--- src/rtl/ps2_pkg.sv ---
// Shared types and constants for the PS/2 keyboard receiver.
package ps2_pkg;

  typedef enum logic [1:0] {
    IDLE,
    DATA,
    PARITY,
    STOP
  } ps2_state_t;

  localparam int PS2_DATA_BITS = 8;

  function automatic int timeout_cycles(input int clk_hz, input int us);
    return (clk_hz / 1_000_000) * us;
  endfunction

endpackage

--- src/rtl/ps2_clk_filter.sv ---
// Two-flop synchroniser, debounce filter and falling-edge pulse for the PS/2 clock pin.
module ps2_clk_filter #(
  parameter int FILTER_LEN = 8
) (
  input  logic clk,
  input  logic rst_n,
  input  logic raw,
  output logic fall
);

  localparam int CW = $clog2(FILTER_LEN + 1);

  logic          sync1_reg;
  logic          sync2_reg;
  logic          filt_reg;
  logic          filt_next;
  logic          fall_reg;
  logic [CW-1:0] cnt_reg;
  logic [CW-1:0] cnt_next;

  // Flip only after FILTER_LEN consecutive samples disagree with the filtered level.
  always_comb begin
    filt_next = filt_reg;
    cnt_next  = '0;
    if (sync2_reg != filt_reg) begin
      if (cnt_reg == CW'(FILTER_LEN - 1)) begin
        filt_next = sync2_reg;
      end else begin
        cnt_next = cnt_reg + 1'b1;
      end
    end
  end

  always_ff @(posedge clk or negedge rst_n) begin
    if (!rst_n) begin
      sync1_reg <= 1'b1;
      sync2_reg <= 1'b1;
      filt_reg  <= 1'b1;
      cnt_reg   <= '0;
      fall_reg  <= 1'b0;
    end else begin
      sync1_reg <= raw;
      sync2_reg <= sync1_reg;
      filt_reg  <= filt_next;
      cnt_reg   <= cnt_next;
      fall_reg  <= filt_reg & ~filt_next;
    end
  end

  assign fall = fall_reg;

endmodule

--- src/rtl/ps2_rx.sv ---
// PS/2 keyboard frame receiver: start, 8 data bits LSB-first, odd parity, stop,
// with parity/frame error pulses and an inactivity timeout.
import ps2_pkg::*;

module ps2_rx #(
  parameter int CLK_FREQ_HZ = 100_000_000,
  parameter int FILTER_LEN  = 8,
  parameter int TIMEOUT_US  = 200
) (
  input  logic       i_clk,
  input  logic       i_rst_n,
  input  logic       i_ps2_clk,
  input  logic       i_ps2_data,
  output logic [7:0] o_data,
  output logic       o_data_ready,
  output logic       o_parity_err,
  output logic       o_frame_err,
  output logic       o_busy
);

  localparam int TIMEOUT_CYCLES = timeout_cycles(CLK_FREQ_HZ, TIMEOUT_US);
  localparam int TW             = $clog2(TIMEOUT_CYCLES + 1);
  localparam int BW             = $clog2(PS2_DATA_BITS);

  logic                     clk_fall;
  logic                     data_sync1_reg;
  logic                     data_sync2_reg;

  ps2_state_t               state_reg, state_next;
  logic [BW-1:0]            bit_cnt_reg, bit_cnt_next;
  logic [PS2_DATA_BITS-1:0] shreg_reg, shreg_next;
  logic                     par_reg, par_next;
  logic [TW-1:0]            tmo_reg, tmo_next;
  logic [7:0]               data_reg, data_next;
  logic                     ready_reg, ready_next;
  logic                     perr_reg, perr_next;
  logic                     ferr_reg, ferr_next;

  ps2_clk_filter #(
    .FILTER_LEN(FILTER_LEN)
  ) u_clk_filter (
    .clk  (i_clk),
    .rst_n(i_rst_n),
    .raw  (i_ps2_clk),
    .fall (clk_fall)
  );

  always_comb begin
    state_next   = state_reg;
    bit_cnt_next = bit_cnt_reg;
    shreg_next   = shreg_reg;
    par_next     = par_reg;
    tmo_next     = '0;
    data_next    = data_reg;
    ready_next   = 1'b0;
    perr_next    = 1'b0;
    ferr_next    = 1'b0;

    case (state_reg)
      IDLE: begin
        if (clk_fall && !data_sync2_reg) begin
          state_next   = DATA;
          bit_cnt_next = '0;
        end
      end
      DATA: begin
        if (clk_fall) begin
          shreg_next   = {data_sync2_reg, shreg_reg[PS2_DATA_BITS-1:1]};
          bit_cnt_next = bit_cnt_reg + 1'b1;
          if (bit_cnt_reg == BW'(PS2_DATA_BITS - 1)) begin
            state_next = PARITY;
          end
        end
      end
      PARITY: begin
        if (clk_fall) begin
          par_next   = data_sync2_reg;
          state_next = STOP;
        end
      end
      STOP: begin
        if (clk_fall) begin
          state_next = IDLE;
          // A missing stop bit outranks a parity failure.
          if (!data_sync2_reg) begin
            ferr_next = 1'b1;
          end else if ((^shreg_reg ^ par_reg) == 1'b0) begin
            perr_next = 1'b1;
          end else begin
            data_next  = shreg_reg;
            ready_next = 1'b1;
          end
        end
      end
      default: state_next = IDLE;
    endcase

    // A fall in the timeout cycle wins: the counter only advances when no bit arrives.
    if (state_reg != IDLE && !clk_fall) begin
      if (tmo_reg == TW'(TIMEOUT_CYCLES)) begin
        state_next = IDLE;
        ferr_next  = 1'b1;
      end else begin
        tmo_next = tmo_reg + 1'b1;
      end
    end
  end

  always_ff @(posedge i_clk or negedge i_rst_n) begin
    if (!i_rst_n) begin
      data_sync1_reg <= 1'b1;
      data_sync2_reg <= 1'b1;
      state_reg      <= IDLE;
      bit_cnt_reg    <= '0;
      shreg_reg      <= '0;
      par_reg        <= 1'b0;
      tmo_reg        <= '0;
      data_reg       <= '0;
      ready_reg      <= 1'b0;
      perr_reg       <= 1'b0;
      ferr_reg       <= 1'b0;
    end else begin
      data_sync1_reg <= i_ps2_data;
      data_sync2_reg <= data_sync1_reg;
      state_reg      <= state_next;
      bit_cnt_reg    <= bit_cnt_next;
      shreg_reg      <= shreg_next;
      par_reg        <= par_next;
      tmo_reg        <= tmo_next;
      data_reg       <= data_next;
      ready_reg      <= ready_next;
      perr_reg       <= perr_next;
      ferr_reg       <= ferr_next;
    end
  end

  assign o_data       = data_reg;
  assign o_data_ready = ready_reg;
  assign o_parity_err = perr_reg;
  assign o_frame_err  = ferr_reg;
  assign o_busy       = (state_reg != IDLE);

endmodule

--- config.mk ---
export PLATFORM = ihp-sg13g2
export DESIGN_NAME = ps2_rx
export DESIGN_NICKNAME = d
export VERILOG_FILES = /design/src/rtl/ps2_pkg.sv /design/src/rtl/ps2_clk_filter.sv /design/src/rtl/ps2_rx.sv
export SDC_FILE = /design/constraint.sdc
export NUM_CORES = 1
export LEC_CHECK = 0
export BUFFER_PORTS_ARGS = -buffer_cell sg13g2_buf_2
export CAP_MARGIN = 0
export CORE_ASPECT_RATIO = 0.9
export CORE_UTILIZATION = 25
export DETAILED_ROUTE_END_ITERATION = 16
export PLACE_DENSITY_LB_ADDON = 0.12
export SLEW_MARGIN = 25
export SYNTH_ARGS = -nofsm -noshare
export SYNTH_HDL_FRONTEND = slang
export SYNTH_SLANG_ARGS = --single-unit
--- constraint.sdc ---
create_clock -name i_clk -period 1.2 [get_ports i_clk]
set_input_delay 0.24 -clock i_clk [delete_from_list [all_inputs] [get_ports i_clk]]
set_output_delay 0.24 -clock i_clk [all_outputs]
set_load 0.03 [all_outputs]
==> impl_metrics.json, run 1 <==
{
  "design.die.area_um2": 26000,
  "clkSinkCount": 50,
  "die_w_um": 168,
  "cts_tree": "built",
  "syn_nets": 197,
  "wl_per_cell_um": 22.8,
  "drc": 0,
  "timing_hold_violations_final": 0,
  "ant_nets": 0,
  "period_minus_slack_ns": 1.12,
  "arrival_ns": 1.23,
  "grt-ovfl-total": 0,
  "layout_commonest_cell": "dfrbpq_1",
  "drive_above_1_share_pct": 12.4,
  "fp.dieH_um": 155,
  "cp_max_fo": 7,
  "grt_max_degree": 9,
  "finalSetupViolCount": 0,
  "drv_slew": 0,
  "antenna_found_initial": 0,
  "cp-end-kind": "register",
  "viasPerCell": 5.62,
  "place_hpwl_um": 4160,
  "gr-usage-all-layers_pct": 3.34,
  "synth_cells": 193,
  "cp-start-kind": "register",
  "synth_cell_types": 26,
  "cts_max_level": 3,
  "drt_iter0_drc": 59,
  "root_buffer": "buf_4",
  "io-pin-count": 16,
  "grt_pass1_vias": 1577,
  "area_delta_synth_final_pct": 12.5,
  "seq_area_frac_synth_pct": 61.6,
  "powerDensity_nw_per_um2": 717,
  "register_area_um2": 2450,
  "clock_skew_ns": 0.00524,
  "path_clk_slew_ns": 0.05,
  "synth.avg_cell_area_um2": 20.6,
  "cts_inserted_buffers": 9,
  "start_util_pct": 25.6,
  "io_buffers": 15,
  "slew_headroom_pct": 90.8,
  "leakage_nw": 706,
  "rsz0062_at_grt": "false",
  "worst_pin_slew_ns": 0.231,
  "max_freq_mhz": 896,
  "worst_ir_drop_vdd_uv": 6300,
  "yosys_warnings": 1,
  "hp-class": "in -> reg",
  "cts.path.max_buffers": 2,
  "drv_fanout": 0,
  "syn-cell-area_um2": 3970,
  "maxCapViolCount": 0,
  "vias": 1400,
  "outcome": "complete, no violations",
  "drt_first_pass_iters": 3,
  "grt_pass1_wl_um": 9500,
  "clock_latency_ns": 0.24,
  "gp_congestion": 0.455,
  "ys_ff_latch": 50,
  "largest_reg_flops": 15,
  "p_total_mw": 3.20,
  "tns_ns": 0,
  "fin_nets": 249,
  "fp-row-count": 31,
  "multi_input_area_um2": 1390,
  "fillCellCount": 1045,
  "postRouteWirelength_um": 5670,
  "crit_required_ns": 1.32,
  "critical_path_class": "reg -> reg",
  "diodes": 0,
  "core_um2": 15500,
  "tap_cells": 0,
  "layout_common_cells": "dfrbpq_1 (50), buf_1 (26), nor2_1 (25), buf_2 (19)",
  "fin_crit_sh_pct": 93.0
}
[metrics by stage]
step | util (%) | hold slack [ns] | area [um^2] | std cells | setup WS (ns)
after floorplan | - | 0.184 | 3970 | 193 | 0.134
after global placement | 27.6 | 0.184 | 4290 | 232 | 0.0690
after global routing | 28.8 | 0.0753 | 4470 | 249 | 0.0102
final | 28.8 | 0.109 | 4470 | 249 | 0.0838
after CTS | 28.7 | 0.0898 | 4450 | 247 | 0.0411
after detailed placement | 27.6 | 0.186 | 4290 | 232 | 0.0586
[Yosys cell counts, drive strengths merged]
master | n | share of area [%]
dfrbpq | 50 | 62
nor2 | 25 | 4.6
xnor2 | 18 | 6.6
mux2 | 17 | 7.8
nand2 | 14 | 2.6
inv | 12 | 1.6
nand3 | 7 | 1.6
o21ai | 7 | 1.6
xor2 | 7 | 2.6
buf | 6 | 1.7
nand2b | 4 | 0.91
nor3 | 4 | 0.91
nor4 | 4 | 1.1
nor2b | 3 | 0.68
a21oi | 2 | 0.46
a22oi | 2 | 0.55
and2 | 2 | 0.46
and4 | 2 | 0.73
nand4 | 2 | 0.55
or2 | 2 | 0.46
and3 | 1 | 0.32
nand3b | 1 | 0.32
or3 | 1 | 0.32
[path summary, 6_finish.rpt]
path	start	endpoint	slack, ns	cells after the start
setup / recovery	shreg_reg[0]$_DFFE_PN0P_	o_data[2]$_DFFE_PN0P_	0.08	6
hold / removal	i_ps2_clk	u_clk_filter.sync1_reg$_DFF_PN1_	0.11	2
min in group asynchronous	i_rst_n	tmo_reg[5]$_DFF_PN0_	0.26	1
max in group asynchronous	i_rst_n	u_clk_filter.cnt_reg[0]$_DFF_PN0_	0.61	3
setup reg to reg	shreg_reg[0]$_DFFE_PN0P_	o_data[2]$_DFFE_PN0P_	0.08	6
hold reg to reg	u_clk_filter.sync1_reg$_DFF_PN1_	u_clk_filter.sync2_reg$_DFF_PN1_	0.20	0
[area by class of cell]
class / instances / area share (%)
flip-flops and latches: 50 / 54.8
multi-input cells: 125 / 31.1
repair buffers: 47 / 8.93
clock buffers: 9 / 2.92
inverters: 12 / 1.46
clock inverters: 6 / 0.731
[where the power goes]
group          internal, mW  switching (mW)
clock                 0.292           0.371
sequential             2.34          0.0350
combinational        0.0665          0.0991
total                  2.70           0.505
[worst max-delay path: stages, from the launching register on]
cell,delay [ns]
dfrbpq_1,0.19
xnor2_1,0.10
xnor2_1,0.12
xnor2_1,0.15
mux2_2,0.22
buf_8,0.09
mux2_1,0.13
[timing repair]
| action | in CTS | in global routing |
|---|---|---|
| setup endpoints to repair | 0 | 7 |
| setup buffers | 0 | 2 |
| gates resized for setup | 0 | 1 |
| hold buffers | 0 | 0 |
[routing by layer]
metal	track usage, %	wire [um]	part of all wire [%]
Metal5	0	0	0
Metal4	0	5	0.088
Metal3	5.91	2770	49
Metal2	7.61	2890	51
[cells by family after synthesis]
kind of cell,synth area share [%]
AND/OR/NAND/NOR,15.5
flip-flops,61.6
XOR/XNOR,9.13
buffers and inverters,3.38
multiplexers,7.76
AO/OA/AOI/OAI,2.60
Power figures use the tool's default switching activity.
==> run 2, diff against run 1 <==
--- a/config.mk
+++ b/config.mk
@@ -8,7 +8,7 @@
 export BUFFER_PORTS_ARGS = -buffer_cell sg13g2_buf_2
 export CAP_MARGIN = 0
 export CORE_ASPECT_RATIO = 0.9
-export CORE_UTILIZATION = 25
+export CORE_UTILIZATION = 55
 export DETAILED_ROUTE_END_ITERATION = 16
 export PLACE_DENSITY_LB_ADDON = 0.12
 export SLEW_MARGIN = 25
==> run 2 against run 1 <==
Against the previous run:
- power decreased by 0.92%
- clock power decreased by 3.9%
- clock skew is 0.00083 ns higher
- flip-flop and latch count unchanged
- core utilization grew 36 points
- final cell count shrank 4.8%
- register-to-register slack is essentially flat
- global-route usage is 2.3 points higher
- non-clock buffer count shrank 12
- die area decreased by 44%
==> impl_metrics.json, run 2 (same netlist as run 1, synthesis figures left out) <==
{
  "outcome": "complete, no violations",
  "pwr-share-comb_pct": 5.0,
  "gp_congestion": 0.450,
  "area_delta_synth_final_pct": 10.3,
  "path_clk_slew_ns": 0.05,
  "grt-ovfl-total": 0,
  "layout_common_cells": "dfrbpq_1 (50), nor2_1 (25), inv_1 (18), xnor2_1 (18), mux2_1 (17)",
  "clkSinkCount": 50,
  "io_buffers": 15,
  "drive_above_1_share_pct": 11.8,
  "grt_pass1_vias": 1509,
  "drt_first_pass_iters": 4,
  "viasPerCell": 5.93,
  "timing_hold_violations_final": 0,
  "ant_nets": 0,
  "rsz0062_at_grt": "false",
  "hp-class": "in -> reg",
  "fp.dieH_um": 116,
  "io-pin-count": 16,
  "worst_ir_drop_vdd_uv": 11700,
  "slew_headroom_pct": 91.1,
  "crit_required_ns": 1.31,
  "leakage_nw": 165,
  "cp_max_fo": 8,
  "crit_slowest_cell": "dfrbpq_1",
  "clock_skew_ns": 0.00607,
  "cts.path.max_buffers": 2,
  "powerDensity_nw_per_um2": 724,
  "finalSetupViolCount": 0,
  "layout_commonest_cell": "dfrbpq_1",
  "critical_path_class": "reg -> reg",
  "cts_max_level": 3,
  "fin_nets": 237,
  "fp-row-count": 20,
  "postRouteWirelength_um": 5360,
  "drt_iter0_drc": 73,
  "fillCellCount": 345,
  "tap_cells": 0,
  "cts_tree": "built",
  "worst_pin_slew_ns": 0.224,
  "arrival_ns": 1.24,
  "place_hpwl_um": 4020,
  "gr-usage-all-layers_pct": 5.60,
  "p_int_mw": 2.69,
  "seqPwrFrac_pct": 75.0,
  "root_buffer": "buf_4",
  "drv_fanout": 0,
  "drv_slew": 0,
  "switching_share_pct": 15.1,
  "start_util_pct": 58.9,
  "maxCapViolCount": 0,
  "vias": 1406,
  "tns_ns": 0,
  "cp_cell_sequence": "xnor2_1 -> xnor2_1 -> xnor2_1 -> mux2_1 -> buf_4 -> mux2_1",
  "post-route-util_pct": 64.9,
  "wl_per_cell_um": 22.6,
  "p_sw_uw": 478,
  "cp-end-kind": "register",
  "path_common_cell": "xnor2_1",
  "grt_max_degree": 9,
  "max_freq_mhz": 890,
  "diodes": 0,
  "cts_inserted_buffers": 9,
  "die_w_um": 125,
  "largest_reg_flops": 15,
  "period_minus_slack_ns": 1.12,
  "p_clk_share_pct": 20.1,
  "fin_crit_sh_pct": 93.6,
  "slowest_delay_ns": 0.21,
  "clock_latency_ns": 0.23,
  "antenna_found_initial": 0,
  "design.die.area_um2": 14400,
  "core_um2": 6750,
  "cp-start-kind": "register",
  "drc": 0,
  "grt_pass1_wl_um": 9040,
  "cts_hold_buffers": 0
}
==> run 2: cell count changes in the layout (fill, tap and decap cells not counted) <==
cell,before,now
buf_1,26,16
buf_2,19,16
mux2_1,16,17
buf_4,10,11
mux2_2,1,0
==> run 2: through the flow <==
step / instances / hold slack, ns / instance area, um^2 / total power [mW] / setup slack, ns
5_1_grt: 237 / 0.0806 / 4380 / 3.29 / 0.00382
6_report: 237 / 0.113 / 4380 / 3.17 / 0.0765
4_1_cts: 234 / 0.100 / 4350 / 3.20 / 0.00493
3_5_place_dp: 219 / 0.186 / 4180 / 2.57 / 0.0249
2_1_floorplan: 193 / 0.184 / 3970 / 2.50 / 0.134
3_3_place_gp: 219 / 0.184 / 4180 / 2.56 / 0.0589
==> run 2: worst max-delay path: cells and delay by family (launching register included) <==
family,cells,cell delay (ns)
multiplexers,2,0.33
buffers and inverters,1,0.11
flip-flops,1,0.21
XOR/XNOR,3,0.35
==> run 2: worst paths after layout <==
kind,from,to,slack [ns],cells after the start
min,i_ps2_clk,u_clk_filter.sync1_reg$_DFF_PN1_,0.11,2
min in group asynchronous,i_rst_n,u_clk_filter.sync1_reg$_DFF_PN1_,0.23,1
max in group asynchronous,i_rst_n,o_data[4]$_DFFE_PN0P_,0.60,3
max,shreg_reg[0]$_DFFE_PN0P_,o_data[4]$_DFFE_PN0P_,0.08,6
min reg2reg,u_clk_filter.sync1_reg$_DFF_PN1_,u_clk_filter.sync2_reg$_DFF_PN1_,0.20,0
max reg2reg,shreg_reg[0]$_DFFE_PN0P_,o_data[4]$_DFFE_PN0P_,0.08,6
==> run 2: timing repair <==
action / CTS / global route
gates resized for setup: 0 / 1
setup buffers: 0 / 3
setup endpoints to repair: 0 / 11
==> run 2: per-layer routing <==
metal	part of all wire, %	up-vias	routed length (um)	global-route usage [%]
Metal5	0	-	0	0
Metal1	-	761	-	-
Metal4	1.1	0	60	0
Metal2	57	638	3080	14.9
Metal3	41	7	2220	8.33
==> run 2: layout make-up <==
type                    count  area [um^2]  area share, %
clock inverters             6         32.7          0.745
repair buffers             35          314           7.16
inverters                  12         65.3           1.49
clock buffers               9          131           2.98
multi-input cells         125         1390           31.7
flip-flops and latches     50         2450           55.9
==> run 2: power by group through the flow <==
stage | Sequential, mW | Clock, mW | Combinational [mW]
floorplan | 2.40 | 0 | 0.101
global placement | 2.41 | 0 | 0.153
detailed placement | 2.41 | 0 | 0.158
CTS | 2.38 | 0.658 | 0.159
global route | 2.38 | 0.727 | 0.179
finish | 2.38 | 0.637 | 0.157
==> run 3, diff against run 2 <==
--- a/config.mk
+++ b/config.mk
@@ -10,7 +10,7 @@
 export CORE_ASPECT_RATIO = 0.9
 export CORE_UTILIZATION = 55
 export DETAILED_ROUTE_END_ITERATION = 16
-export PLACE_DENSITY_LB_ADDON = 0.12
+export PLACE_DENSITY = 0.77
 export SLEW_MARGIN = 25
 export SYNTH_ARGS = -nofsm -noshare
 export SYNTH_HDL_FRONTEND = slang
==> run 3 against run 2 <==
Against the previous run:
- highest routed layer unchanged
- largest cell class unchanged
- routed wire length grew 2.1%
- design area is the same
- largest power group unchanged
- via count grew 0.28%
- die area is the same
- setup slack lost 0.037 ns
==> impl_metrics.json, run 3 (same netlist as run 1, synthesis figures left out) <==
{
  "outcome": "complete, no violations",
  "grt_max_degree": 9,
  "cts_inserted_buffers": 9,
  "timing_hold_violations_final": 0,
  "layout_commonest_cell": "dfrbpq_1",
  "cp_cell_sequence": "xnor2_1 -> xnor2_1 -> or3_1 -> mux2_1 -> buf_4 -> mux2_1",
  "clock_latency_ns": 0.23,
  "routed-wl-metal3_um": 2290,
  "leakage_nw": 172,
  "p_sw_uw": 483,
  "slew_headroom_pct": 90.6,
  "p_clk_share_pct": 20.1,
  "drt-metal2-wl_um": 3010,
  "path_depth": 6,
  "drv_slew": 0,
  "seqPwrFrac_pct": 75.1,
  "switching_share_pct": 15.2,
  "topRoutingLayerUsed": "Metal4",
  "cts_tree": "built",
  "diodes": 0,
  "cts.path.max_buffers": 2,
  "drt_iter0_drc": 87,
  "crit_slowest_cell": "dfrbpq_2",
  "root_buffer": "buf_4",
  "ant_nets": 0,
  "design.die.area_um2": 14400,
  "rr_worst_depth": 6,
  "period_minus_slack_ns": 1.16,
  "grt-ovfl-total": 0,
  "drt_first_pass_iters": 4,
  "area_delta_synth_final_pct": 10.3,
  "p_int_mw": 2.69,
  "die_w_um": 125,
  "cp-end-kind": "register",
  "start_util_pct": 58.9,
  "r2r-start": "shreg_reg[6]$_DFFE_PN0P_",
  "slowest_delay_ns": 0.21,
  "layout_common_cells": "dfrbpq_1 (47), nor2_1 (25), inv_1 (18), xnor2_1 (18), buf_2 (18)",
  "drive_above_1_share_pct": 13.4,
  "min_to": "data_sync1_reg$_DFF_PN1_",
  "critical_path_class": "reg -> reg",
  "fp-row-count": 20,
  "maxCapViolCount": 0,
  "wl_metal4_um": 183,
  "r2r_setup_slack_ns": 0.04,
  "antenna_found_initial": 0,
  "path_clk_slew_ns": 0.04,
  "cp-start-kind": "register",
  "fin_nets": 238,
  "arrival_ns": 1.27,
  "post-route-util_pct": 64.9,
  "io_buffers": 15,
  "hp-start": "i_ps2_data",
  "cts_hold_buffers": 0,
  "holdWs_ns": 0.117,
  "clock_skew_ns": 0.00532,
  "final_cell_count_no_fill": 238,
  "viasPerCell": 5.92,
  "drv_fanout": 0,
  "crit_required_ns": 1.31,
  "max_freq_mhz": 861,
  "grt_pass1_vias": 1424,
  "worst_ir_drop_vdd_uv": 4900,
  "cp_max_fo": 6,
  "critical_path.top_delay_family": "XOR/XNOR gates",
  "fp.dieH_um": 116,
  "r2r_end": "o_data[1]$_DFFE_PN0P_",
  "core_um2": 6750,
  "io-pin-count": 16,
  "tap_cells": 0,
  "path_buf_inv": 1,
  "vias": 1410,
  "largest_reg_flops": 15,
  "clkSinkCount": 50,
  "wl_per_cell_um": 23.0,
  "fin_crit_sh_pct": 96.7,
  "cts_max_level": 3,
  "pwr-share-comb_pct": 4.9,
  "finalSetupViolCount": 0,
  "rsz0062_at_grt": "true",
  "powerDensity_nw_per_um2": 725,
  "drc": 0,
  "whs_path_depth": 2,
  "stdcell_area_um2": 4380,
  "gp_congestion": 0.454,
  "dp.cells": 219,
  "postRouteWirelength_um": 5480,
  "worst_pin_slew_ns": 0.235,
  "gr-usage-all-layers_pct": 5.65,
  "grt_pass1_wl_um": 9040,
  "placed_area_um2": 4170,
  "hp-class": "in -> reg",
  "place_hpwl_um": 4040
}
run 3: cell count changes in the layout (fill, tap and decap cells not counted):
cell and delta:
buf_2 +2, dfrbpq_1 -3, buf_8 -1, dfrbpq_2 +3
run 3: worst max-delay path by stage:
stage / startpoint / endpoint / slack (ns)
2_1_floorplan: shreg_reg[4]$_DFFE_PN0P_ / o_data[0]$_DFFE_PN0P_ / 0.13
4_1_cts: shreg_reg[6]$_DFFE_PN0P_ / o_data[1]$_DFFE_PN0P_ / 0.003
3_3_place_gp: shreg_reg[4]$_DFFE_PN0P_ / o_data[4]$_DFFE_PN0P_ / 0.08
5_1_grt: shreg_reg[6]$_DFFE_PN0P_ / o_data[1]$_DFFE_PN0P_ / -0.03
3_5_place_dp: shreg_reg[5]$_DFFE_PN0P_ / o_data[1]$_DFFE_PN0P_ / -0.007
6_report: shreg_reg[6]$_DFFE_PN0P_ / o_data[1]$_DFFE_PN0P_ / 0.04
run 3: what timing repair did:
| item | 4_1_cts | 5_1_grt |
|---|---|---|
| gates resized for setup | 0 | 5 |
| setup endpoints to repair | 5 | 10 |
| setup buffers | 1 | 3 |
| pin swaps | 1 | 7 |
| hold endpoints to repair | 0 | 0 |
run 3: per-layer routing:
metal   up-vias  GRT usage [%]
Metal1      761              -
Metal2      628           15.1
Metal3       21           8.36
Metal4        0              0
Metal5        -              0
run 3: area by class of cell:
class | count | area (um^2)
flip-flops and latches | 50 | 2450
fillers | 318 | 2370
multi-input cells | 125 | 1390
repair buffers | 36 | 308
clock buffers | 9 | 131
inverters | 12 | 65.3
clock inverters | 6 | 32.7
run 3: worst register-to-register path: cells and delay by family (launching register included):
family                    cells  stage delay (ns)
xor gates and xnor gates      2             0.32
buffers and inverters         1             0.12
DFF                           1             0.21
muxes                         2             0.27
and+or+nand+nor               1             0.12
run 3: power groups by stage:
stage,combinational [mW],clock (mW),sequential (mW)
CTS,0.157,0.659,2.38
global route,0.174,0.718,2.39
global placement,0.147,0,2.41
floorplan,0.101,0,2.40
detailed placement,0.156,0,2.41
finish,0.154,0.638,2.38
run 3: per-stage QoR:
step                      total power [mW]  setup TNS (ns)  setup WS, ns
after floorplan                       2.50               0         0.134
after global placement                2.55               0        0.0785
after detailed placement              2.57        -0.00680      -0.00680
after CTS                             3.20               0       0.00263
after global routing                  3.28         -0.0840       -0.0265
final                                 3.18               0        0.0392
